--- src/rtl/rob_pkg.sv ---
// rob_pkg: depth and SN/count types shared by the SN allocator and the ROB control unit
package rob_pkg;
  localparam int ROB_DEPTH = 32;
  localparam int ROB_PTRW = $clog2(ROB_DEPTH);
  typedef logic [ROB_PTRW-1:0] sn_t;
  typedef logic [ROB_PTRW:0] cnt_t;
endpackage

--- src/rtl/rob_sn_counter.sv ---
// rob_sn_counter: wrapping pointer with enable and synchronous reset
module rob_sn_counter #(
  parameter int p_width = 5
) (
  input  logic               clk,
  input  logic               rst,
  input  logic               en,
  output logic [p_width-1:0] q
);
  always_ff @(posedge clk) begin
    if (rst) q <= '0;
    else if (en) q <= q + 1'b1;
  end
endmodule

--- src/rtl/rob_sn_alloc.sv ---
// rob_sn_alloc: in-order SN allocator that blocks reuse until the ROB retires the SN
module rob_sn_alloc
  import rob_pkg::*;
#(
  parameter int p_depth = ROB_DEPTH,
  parameter int p_ptrwidth = $clog2(p_depth)
) (
  input  logic                  clk,
  input  logic                  rst,
  input  logic                  alloc_en,
  output logic                  alloc_cpl,
  output logic [p_ptrwidth-1:0] alloc_sn,
  input  logic                  retire_en,
  output logic [p_ptrwidth-1:0] retire_sn,
  output logic [p_ptrwidth:0]   count,
  output logic                  full,
  output logic                  empty,
  output logic [p_depth-1:0]    outstanding,
  output logic                  err
);
  localparam logic [p_ptrwidth:0] cnt_full = (p_ptrwidth+1)'(p_depth);
  logic [p_ptrwidth-1:0] alloc_ptr, ret_ptr;
  logic retire_ok;
  rob_sn_counter #(.p_width(p_ptrwidth)) u_alloc_ptr (.clk(clk), .rst(rst), .en(alloc_cpl), .q(alloc_ptr));
  rob_sn_counter #(.p_width(p_ptrwidth)) u_ret_ptr (.clk(clk), .rst(rst), .en(retire_ok), .q(ret_ptr));
  // flags come from registered count only, so a same-cycle retire never reaches alloc_cpl
  always_comb begin
    full = count == cnt_full;
    empty = count == '0;
    alloc_cpl = !rst && alloc_en && !full;
    alloc_sn = rst ? '0 : alloc_ptr;
    retire_ok = retire_en && !empty;
    retire_sn = ret_ptr;
  end
  always_ff @(posedge clk) begin
    if (rst) begin
      count <= '0;
      outstanding <= '0;
      err <= 1'b0;
    end else begin
      count <= count + (p_ptrwidth+1)'(alloc_cpl) - (p_ptrwidth+1)'(retire_ok);
      outstanding <= (outstanding | (alloc_cpl ? p_depth'(1) << alloc_ptr : '0))
                     & ~(retire_ok ? p_depth'(1) << ret_ptr : '0);
      err <= err | (retire_en && empty);
    end
  end
endmodule

--- config.mk ---
export PLATFORM = ihp-sg13g2
export DESIGN_NAME = rob_sn_alloc
export DESIGN_NICKNAME = d
export VERILOG_FILES = /design/src/rtl/rob_pkg.sv /design/src/rtl/rob_sn_counter.sv /design/src/rtl/rob_sn_alloc.sv
export SDC_FILE = /design/constraint.sdc
export NUM_CORES = 1
export LEC_CHECK = 0
export CORE_MARGIN = 18
export CORE_UTILIZATION = 43
export CTS_BUF_LIST = sg13g2_buf_4
export CTS_CLUSTER_DIAMETER = 150
export DETAILED_ROUTE_END_ITERATION = 8
export DONT_BUFFER_PORTS = 1
export PLACE_DENSITY = 0.67
export SLEW_MARGIN = 40
export SYNTH_ARGS = -nofsm -noshare
export SYNTH_HDL_FRONTEND = slang
export SYNTH_HIERARCHICAL = 1
export SYNTH_SLANG_ARGS = --single-unit
--- constraint.sdc ---
create_clock -name clk -period 2.3 [get_ports clk]
set_clock_uncertainty 0.05 [all_clocks]
set_input_delay 0.69 -clock clk [delete_from_list [all_inputs] [get_ports clk]]
set_output_delay 0.69 -clock clk [all_outputs]
set_load 0.01 [all_outputs]
Yosys cells after proc, flatten, opt, wreduce, memory -nomap -nowiden

Cells that the tools add are included.

Bits in registers: 49
Input bits: 4
Logic and storage cells: 27

$add $sub $neg: 4
Equal/unequal tests: 1
Shift-type cells: 2
Multiplexer cells: 3
Bitwise logic cells: 4
Reduce and logical (&&, ||, !) cells: 8

Operator list:

| operator               | number |
|---|---|
| $mux W32               | 2 |
| $shl A1 B5 Y32 const A | 2 |
| $and A32 B32 Y32       | 1 |
| $not A32 Y32           | 1 |
| $or A32 B32 Y32        | 1 |
| $add A5 B1 Y5 const B  | 2 |
| $add A6 B1 Y6          | 1 |
| $eq A6 B6 Y1 const B   | 1 |
| $logic_not A6 Y1       | 1 |
| $sub A6 B1 Y6          | 1 |
| $mux W5                | 1 |
| $logic_and A1 B1 Y1    | 4 |
| $logic_not A1 Y1       | 3 |
| $or A1 B1 Y1           | 1 |

Longest topological paths before layout

Gate-level depths: netlist of run 1.

Word-level depth: 6
Mapped depth: 7

Modules after synthesis

The synthesis of run 1 kept the hierarchy.

Modules (own cells, without submodules):

| module         | instances | cells each | area an instance (um^2) | seq. area each (um^2) |
|---|---|---|---|---|
| rob_sn_alloc   | 1         | 239        | 3821.1                  | 1910.6 |
| rob_sn_counter | 2         | 21         | 402.8                   | 244.9 |

Worst setup path after synthesis of run 1

Ideal clock, no wire load.

Path kind: input-to-output
Start point: input rst
End point: output alloc_cpl
Arrival time: 1075 ps
Setup slack: 485 ps
Cell stages on the path: 3
Buffers on the path: 1
Path through: nand2b_1 > buf_2 > nor2_2

Cells in the longest elaborated chain, start to end: 3

RTL lines:

| element                           | line               | text |
|---|---|---|
| start, declared                   | rob_sn_alloc.sv:9  | `input logic rst,` |
| $logic_not A1 Y1                  | rob_sn_alloc.sv:30 | `alloc_cpl = !rst && alloc_en && !full;` |
| $logic_and A1 B1 Y1 (2 in series) | rob_sn_alloc.sv:30 |  |
| end, declared                     | rob_sn_alloc.sv:11 | `output logic alloc_cpl,` |

No other way between the ends.

Final worst setup path of run 1

Same ends and word-level chain as after synthesis.

==> results.md, run 1 <==
- Status: completed
- Max stage delay on crit path: 0.25 ns
- Largest family of logic cells by synthesized area: simple AND/OR/NAND/NOR gates
- IO Pins: 56
- XOR/XNOR Fraction of Synth Area: 0.0345
- Std cell rows: 27
- DR pass1 iterations: 4
- H-tree levels: 3
- Tot GR Track Use: 0.0675
- Die area: 19500 um2
- Slew @ Worst Pin: 0.517 ns
- Synth warn: 5
- Min Tclk post-route: 1.91 ns
- Metal4 wire len: between 200 and 250 um
- Count leader, synth: a21oi_1
- Maximum vdd drop: 2270 uV
- Crit Path Class: in2out
- CTS Buf Count: 9
- Max Fclk: 525 MHz
- Hold_buf cts: 0
- # Post-CTS Setup Buffers: 0
- Max Cap Violations: 0
- Max-fanout violation count: 0
- CTS Sinks: around 50
- Layout area overhead: 10.3%
- Compound-cell area share of the yosys netlist: 0.155
- Top_reg_cell synth: dfrbpq_1
- CP Cell Sequence: nand2b_1 -> nor2_2
- Critical Path Start Type: input pin
- Layout net count: 341
- Post-synth cell types: 30
- Initial Utilization: 0.439
- Die height: 140 um
- Syn Inst Count: 281
- Drt total wl: 9220 um
- DRC Markers: 0
- Final WS setup: 0.394 ns
- Drt via density: 6.04
- CP arrival: ~1.2 ns
- Grt ovf: 0
- Crit-path max FO: between 50 and 60
- Post-synthesis mux area share: 0.00784
- CP bufs+invs: 0
- Setup TNS: 0 ns
- Worst-path clk slew: 0.05 ns
- Synth top cells by count: 56 x a21oi_1, 49 x dfrbpq_1, 29 x nor2_1
- WL Metal2: 4940 um
- HP Class: reg2reg
- Share of cells above drive strength 1: 0.0526
- CTS resizes: 0
- Core area: 10500 um2
- Simple-gate area share of the yosys netlist: 0.239
- Non-Filler Instances: 342
- Period utilisation layout: 0.829
- Post-synthesis cell area: 4630 um2
- Sequential cell area: 2400 um2
- Dpl cells: around 330
- Hold slack: roughly 0.27 ns
- Tapcell Cnt: 0
- Seq/Total Area, Yosys: 0.519
- Yosys reg bits: ~50
- Multi-input gate area: 2020 um2
- Vias in the first global route: 2050
- Hpwl dp: around 6900 um
- First-pass GRT wire length: 14400 um
- Worst skew pair latency: 0.24 ns
- Routed Antenna Nets: 0
- Slew Viols, Final: 0
- Leak: about 350 nW
- Fillers: 654
- IO buf count: 0
- Pre-CTS WS: 0.381 ns
- Final number of hold-violating endpoints: 0
- Final setup fails: 0
- Diode count: 0
- Setup crit end kind: primary output
- Metal3 wire length: 4040 um
- Die X: 140 um
- RSZ-0062 raised after global routing: false
- Routed WL per cell: around 27 um
- Clock buffer depth: 2
- DRT iter0 DRCs: ~140
- Largest net degree at the start of global routing: 59
- CP top delay family: simple AND/OR/NAND/NOR gates
- CP max stage cell: nor2_2
- Worst EP required: 1.56 ns
- Yosys top cell area share: 0.519
- Routability cong.: 0.484
- Routed via count: between 2000 and 2500
- Initial antenna violation count: 0
- Top cell type by total area after synthesis: dfrbpq_1
- Clock Tree Root: buf_4
- CTS tree: built
- Relative slew slack: 0.794
- Top cells by area, synth: dfrbpq_1 52%, a21oi_1 11%, nor2b_1 5.5%
- Post-Syn Area per Cell: ~16 um2
- PwrDens: 343 nW/um2
==> area by class of cell <==
class / count / share of cell area
clock inverters: 7 / 0.00747
flip-flops and latches: 49 / 0.470
multi-input cells: 202 / 0.396
inverters: 18 / 0.0196
clock buffers: 9 / 0.0256
tie cells: 49 / 0.0697
repair buffers: 8 / 0.0114
==> stage by stage <==
| step | util | cell area, um2 | total power (W) |
|---|---|---|---|
| floorplan | - | 4960 | 0.00137 |
| global placement | 0.469 | 4940 | 0.00142 |
| detailed placement | 0.469 | 4940 | 0.00142 |
| CTS | 0.485 | 5100 | 0.00176 |
| global route | 0.485 | 5100 | 0.00182 |
| finish | 0.485 | 5100 | 0.00175 |
==> routing by layer <==
layer | vias to the layer above | global-route usage | share of wire
Metal5 | - | 0 | 0
Metal4 | 0 | 0 | 0.026
Metal2 | 942 | 0.177 | 0.54
Metal3 | 41 | 0.102 | 0.44
Metal1 | 1081 | - | -
==> cell usage in the layout, fill, tap and decap left out <==
master,instances
a21oi_1,56
dfrbpq_1,49
tiehi,49
nor2_1,29
nor2b_1,28
inv_1,24
nand3_1,13
o21ai_1,9
buf_4,9
a221oi_1,8
buf_1,8
nand2b_1,7
nor3_1,7
and3_1,6
xnor2_1,6
nand2_1,5
xor2_1,5
nor3_2,4
or3_1,4
nor4_2,3
or4_1,2
mux2_1,2
and2_1,2
nand4_1,2
nand3b_1,1
inv_2,1
nor2_2,1
a21o_1,1
nor4_1,1
==> path summary, 6_finish.rpt <==
kind / slack [ns] / end / startpoint / cells after the start
setup / recovery: 0.39 / alloc_cpl / rst / 2
hold / removal: 0.27 / outstanding[5]$_SDFF_PP0_ / outstanding[5]$_SDFF_PP0_ / 2
setup reg to reg: 0.73 / outstanding[26]$_SDFF_PP0_ / count[3]$_SDFF_PP0_ / 6
hold reg to reg: 0.27 / outstanding[5]$_SDFF_PP0_ / outstanding[5]$_SDFF_PP0_ / 2
==> cells by family after synthesis <==
family                    count (synthesis)
muxes                                     2
DFF                                      49
AOI/OAI and AO/OA                        74
other                                     3
buffers and inverters                    27
xor gates and xnor gates                 11
and+or+nand+nor                         115
==> state kept, by name (all words and copies together), names as in the netlist <==
signal,flops
u_ret_ptr/q,5
outstanding,32
count,6
err,1
u_alloc_ptr/q,5
==> power by group <==
part           switching, W  total, W  internal, W
sequential        0.0000272   0.00121      0.00119
combinational      0.000122  0.000188    0.0000658
clock              0.000193  0.000347     0.000153
total              0.000343   0.00175      0.00141
No activity file was read; power rests on OpenSTA's default activity.
==> run 2, diff against run 1 <==
==> constraint.sdc (replaced) <==
create_clock -name clk -period 1.95 [get_ports clk]
set_clock_uncertainty 0.05 [all_clocks]
set_input_delay 0.585 -clock clk [delete_from_list [all_inputs] [get_ports clk]]
set_output_delay 0.585 -clock clk [all_outputs]
set_load 0.01 [all_outputs]
==> run 2 against run 1 <==
First-iteration DRC count rose by 11%. Non-clock buffer count did not move. Core utilization did not move. Flip-flop and latch count did not move. Worst setup slack got worse by 0.20 ns. Clock power rose by 19%. Critical path type is now reg2out. Largest power group unchanged. Highest routed layer unchanged.
==> results.md, run 2 (synthesized netlist as in run 1, its figures left out) <==
- Max Cap Violations: 0
- DP Area: a little under 5000 um2
- DR pass1 iterations: 4
- Sequential cell area: 2400 um2
- Reg-to-reg endpoint: u_alloc_ptr/q[4]$_SDFFE_PP0P_
- Tapcell Cnt: 0
- CTS Sinks: a little under 50
- Clk network pwr share: 0.200
- Die area: slightly below 20000 um2
- Routed Antenna Nets: 0
- Status: completed
- Psw: 0.000413 W
- Worst skew pair latency: 0.24 ns
- Most frequent cells in the layout: 56 x a21oi_1, 49 x dfrbpq_1, 49 x tiehi, 29 x nor2_1, 28 x nor2b_1
- Hold slack: 0.268 ns
- Slew @ Worst Pin: 0.429 ns
- Fin area: 5100 um2
- Share of cells above drive strength 1: 0.0526
- Routed via count: 1988
- Period utilisation layout: 0.903
- Grt ovf: 0
- Clock buffer depth: 2
- Min Tclk post-route: 1.76 ns
- Crit-path max FO: 8
- Worst EP required: approximately 1.3 ns
- # Post-CTS Setup Buffers: 0
- Final setup fails: 0
- Routability cong.: 0.493
- Die X: between 100 and 150 um
- Int Pwr: 0.00166 W
- Sw Ratio: 0.199
- Tot GR Track Use: 0.0684
- Relative slew slack: 0.829
- Final number of hold-violating endpoints: 0
- Initial Utilization: 0.439
- Std cell rows: 27
- CP endpoint: alloc_cpl
- Flop pwr share: 0.691
- CTS Buf Count: 9
- Crit Path Class: reg2out
- Setup TNS: 0 ns
- First-pass GRT wire length: 14400 um
- CP arrival: between 1 and 1.5 ns
- Layout net count: 341
- Max-fanout violation count: 0
- Max Fclk: roughly 570 MHz
- Setup crit end kind: primary output
- Die height: approximately 140 um
- Hpwl dp: 6850 um
- Clock Tree Root: buf_4
- Combinational group share of total power: 0.109
- Routed WL per cell: 26.9 um
- Fillers: 661
- DRC Markers: 0
- Hold_buf cts: 0
- HP Class: reg2reg
- Top flop regs: outstanding: 32 flops, count: 6 flops
- Diode count: 0
- Largest net degree at the start of global routing: 59
- Maximum vdd drop: 2670 uV
- Largest register FFs: 32
- H-tree levels: 3
- Initial antenna violation count: 0
- RSZ-0062 raised after global routing: false
- Setup crit start: count[2]$_SDFF_PP0_
- Reg-to-Reg Start: count[2]$_SDFF_PP0_
- Largest register by flop count: outstanding
- Critical Path Start Type: flop
- Drt via density: 5.81
- Slew Viols, Final: 0
- Worst-path clk slew: 0.05 ns
- Drt total wl: 9190 um
- Layout area overhead: 10.3%
- DRT iter0 DRCs: 154
- Vias in the first global route: around 2000
- IO buf count: 0
- PwrDens: about 410 nW/um2
- Core area: between 10000 and 15000 um2
- CTS resizes: 0
- Worst Reg-to-Reg Cells: 6
- IO Pins: 56
- Leak: roughly 350 nW
- CTS tree: built
- Multi-input gate area: 2020 um2
- Leading cell type in the layout, fill and taps excluded: a21oi_1
- Setup slack, reg-to-reg: between 0.4 and 0.5 ns
==> run 2: how the worst min path moves through the flow <==
stage                            endpoint                        from  cells past startpoint
2_1_floorplan   outstanding[0]$_SDFF_PP0_   outstanding[0]$_SDFF_PP0_                      2
3_3_place_gp               err$_SDFF_PP0_              err$_SDFF_PP0_                      2
3_5_place_dp    outstanding[1]$_SDFF_PP0_   outstanding[1]$_SDFF_PP0_                      2
4_1_cts        outstanding[21]$_SDFF_PP0_  outstanding[21]$_SDFF_PP0_                      2
5_1_grt                    err$_SDFF_PP0_              err$_SDFF_PP0_                      2
6_report        outstanding[5]$_SDFF_PP0_   outstanding[5]$_SDFF_PP0_                      2
==> run 2: cell type report <==
cell class / count / share of cell area
Timing Repair Buffer: 8 / 0.0114
Multi-Input combinational cell: 202 / 0.396
Tie cell: 49 / 0.0697
Sequential cell: 49 / 0.470
Clock inverter: 7 / 0.00747
Inverter: 18 / 0.0196
Clock buffer: 9 / 0.0256
==> run 2: per-stage QoR <==
step	std cells	util	setup slack [ns]	power (W)
after detailed placement	326	0.469	0.284	0.00168
after global routing	342	0.485	0.0848	0.00215
after floorplan	327	-	0.345	0.00162
after global placement	326	0.469	0.306	0.00167
after CTS	342	0.485	0.163	0.00209
final	342	0.485	0.189	0.00207
==> run 2: critical path, cell delays in order (launching register included) <==
cell	delay, ns
dfrbpq_1	0.28
nor3_2	0.11
and3_1	0.30
nor2_2	0.19
==> run 2: routing by layer <==
metal / GRT usage / up-vias / routed length [um]
Metal1: - / 1081 / -
Metal2: 0.177 / 896 / 4920
Metal3: 0.106 / 11 / 4170
Metal4: 0 / 0 / 104
Metal5: 0 / - / 0
==> run 2: power groups by stage <==
stage          logic (W)  registers, W  clock network, W
6_report        0.000226       0.00143          0.000414
5_1_grt         0.000250       0.00143          0.000470
4_1_cts         0.000225       0.00143          0.000429
3_5_place_dp    0.000224       0.00145                 0
3_3_place_gp    0.000220       0.00145                 0
2_1_floorplan   0.000164       0.00145                 0
==> run 3, diff against run 2 <==
--- a/config.mk
+++ b/config.mk
@@ -5,14 +5,13 @@
 export SDC_FILE = /design/constraint.sdc
 export NUM_CORES = 1
 export LEC_CHECK = 0
-export CORE_MARGIN = 18
 export CORE_UTILIZATION = 43
 export CTS_BUF_LIST = sg13g2_buf_4
 export CTS_CLUSTER_DIAMETER = 150
 export DETAILED_ROUTE_END_ITERATION = 8
 export DONT_BUFFER_PORTS = 1
 export PLACE_DENSITY = 0.67
-export SLEW_MARGIN = 40
+export SLEW_MARGIN = 20
 export SYNTH_ARGS = -nofsm -noshare
 export SYNTH_HDL_FRONTEND = slang
 export SYNTH_HIERARCHICAL = 1
==> run 3 against run 2 <==
Flip-flop and latch count stayed put. Critical path depth stayed put. Wire length is 2.6% lower. First-iteration DRC count is 16% lower. Critical path type unchanged. Largest power group unchanged.
==> results.md, run 3 (synthesized netlist as in run 1, its figures left out) <==
- Status: completed
- CP Cell Sequence: nor3_2 -> nand3b_1 -> inv_2
- Final WS setup: around 0.28 ns
- Vias in the first global route: between 2000 and 2500
- CTS Buf Count: 9
- Layout area overhead: 10.8%
- Worst Reg-to-Reg Cells: 7
- Pre-CTS WS: 0.277 ns
- Maximum vdd drop: 2640 uV
- Setup slack, reg-to-reg: roughly 0.46 ns
- Initial Utilization: 0.439
- Hpwl dp: 6720 um
- Routed Antenna Nets: 0
- Multi-input gate area: 2020 um2
- CP endpoint: empty
- Tot GR Track Use: 0.0668
- CP top delay family: simple AND/OR/NAND/NOR gates
- Most frequent cells in the layout: 56 x a21oi_1, 49 x dfrbpq_1, 49 x tiehi, 29 x nor2_1, 28 x nor2b_1
- Relative slew slack: 0.854
- Critical Path Start Type: flop
- PwrDens: ~400 nW/um2
- Final number of hold-violating endpoints: 0
- Leak: 352 nW
- Layout net count: 344
- Setup crit start: count[2]$_SDFF_PP0_
- First-pass GRT wire length: about 14000 um
- Max Cap Violations: 0
- CTS Sinks: 49
- Max stage delay on crit path: 0.28 ns
- Worst-path clk slew: ~0.050 ns
- Drt total wl: 8950 um
- Share of cells above drive strength 1: 0.0551
- Largest net degree at the start of global routing: roughly 60
- Die height: around 140 um
- # Post-CTS Setup Buffers: 0
- Sequential cell area: 2400 um2
- CP max stage cell: dfrbpq_1
- Max-fanout violation count: 0
- Reg-to-Reg Start: count[2]$_SDFF_PP0_
- Initial antenna violation count: 0
- Routed via count: 2047
- CP bufs+invs: 1
- Worst EP required: 1.31 ns
- Fillers: 626
- Reg-to-reg endpoint: outstanding[30]$_SDFF_PP0_
- Setup TNS: 0 ns
- Routability cong.: 0.488
- Slew @ Worst Pin: 0.366 ns
- Setup crit end kind: primary output
- HP Class: reg2reg
- Min Tclk post-route: 1.67 ns
- Worst skew pair latency: 0.23 ns
- Period utilisation layout: 0.857
- DRC Markers: 0
- Largest register by flop count: outstanding
- Largest register FFs: 32
- CTS tree: built
- DR pass1 iterations: 4
- Routed WL per cell: 25.9 um
- CTS resizes: 0
- Clock Tree Root: buf_4
- Crit-path max FO: 8
- IO buf count: 0
- Core area: 10500 um2
- Grt ovf: 0
- Drt via density: 5.93
- Worst Hold Launch: outstanding[22]$_SDFF_PP0_
- Die area: 19200 um2
- Number of cells on the critical path: 3
- DRT iter0 DRCs: 130
- Clock buffer depth: 2
- IO Pins: 56
- Top flop regs: outstanding: 32 flops, count: 6 flops
- Max Fclk: around 600 MHz
- Hold_buf cts: 0
- RSZ-0062 raised after global routing: false
- Tapcell Cnt: 0
- Diode count: 0
- Slew Viols, Final: 0
- Std cell rows: 27
- Die X: 139 um
- Final setup fails: 0
- CP arrival: between 1 and 1.5 ns
- Leading cell type in the layout, fill and taps excluded: a21oi_1
- H-tree levels: 3
- Crit Path Class: reg2out
[run 3: cell count changes in the layout (fill, tap and decap cells not counted), sizes merged]
| cell | before | now |
|---|---|---|
| buf | 17 | 20 |
[run 3: worst min-delay path: cells and delay by family (launching register included)]
| family | cells | cell delay [ns] |
|---|---|---|
| AO/OA/AOI/OAI | 1 | 0.05 |
| AND/OR/NAND/NOR | 1 | 0.03 |
| flip-flops | 1 | 0.21 |
[run 3: power breakdown]
| part | total [W] | internal (W) | switching (W) |
|---|---|---|---|
| Sequential | 0.00143 | 0.00140 | 0.0000310 |
| Clock | 0.000413 | 0.000181 | 0.000231 |
| Combinational | 0.000223 | 0.0000780 | 0.000145 |
[run 3: how the worst min path moves through the flow]
stage	to	slack, ns	depth (start not counted)
after CTS	err$_SDFF_PP0_	0.28	2
after global placement	err$_SDFF_PP0_	0.26	2
final	outstanding[22]$_SDFF_PP0_	0.27	2
after global routing	outstanding[18]$_SDFF_PP0_	0.29	2
after floorplan	outstanding[0]$_SDFF_PP0_	0.24	2
after detailed placement	err$_SDFF_PP0_	0.26	2
[run 3: layer usage]
layer | wire length (um) | global-route usage
Metal3 | 4100 | 0.106
Metal4 | 228 | 0
Metal5 | 0 | 0
Metal2 | 4620 | 0.169
[run 3: through the flow]
step	utilization	cells	hold slack [ns]	total power, W	cell area, um2
2_1_floorplan	-	327	0.237	0.00162	4960
3_3_place_gp	0.471	329	0.260	0.00167	4960
3_5_place_dp	0.471	329	0.262	0.00167	4960
4_1_cts	0.487	345	0.276	0.00208	5130
5_1_grt	0.487	345	0.293	0.00215	5130
6_report	0.487	345	0.269	0.00207	5130
[run 3: area by class of cell]
| type | count | share of cell area |
|---|---|---|
| Clock inverter | 7 | 0.00743 |
| Multi-Input combinational cell | 202 | 0.394 |
| Inverter | 18 | 0.0195 |
| Clock buffer | 9 | 0.0255 |
| Sequential cell | 49 | 0.468 |
| Timing Repair Buffer | 11 | 0.0159 |
| Tie cell | 49 | 0.0694 |
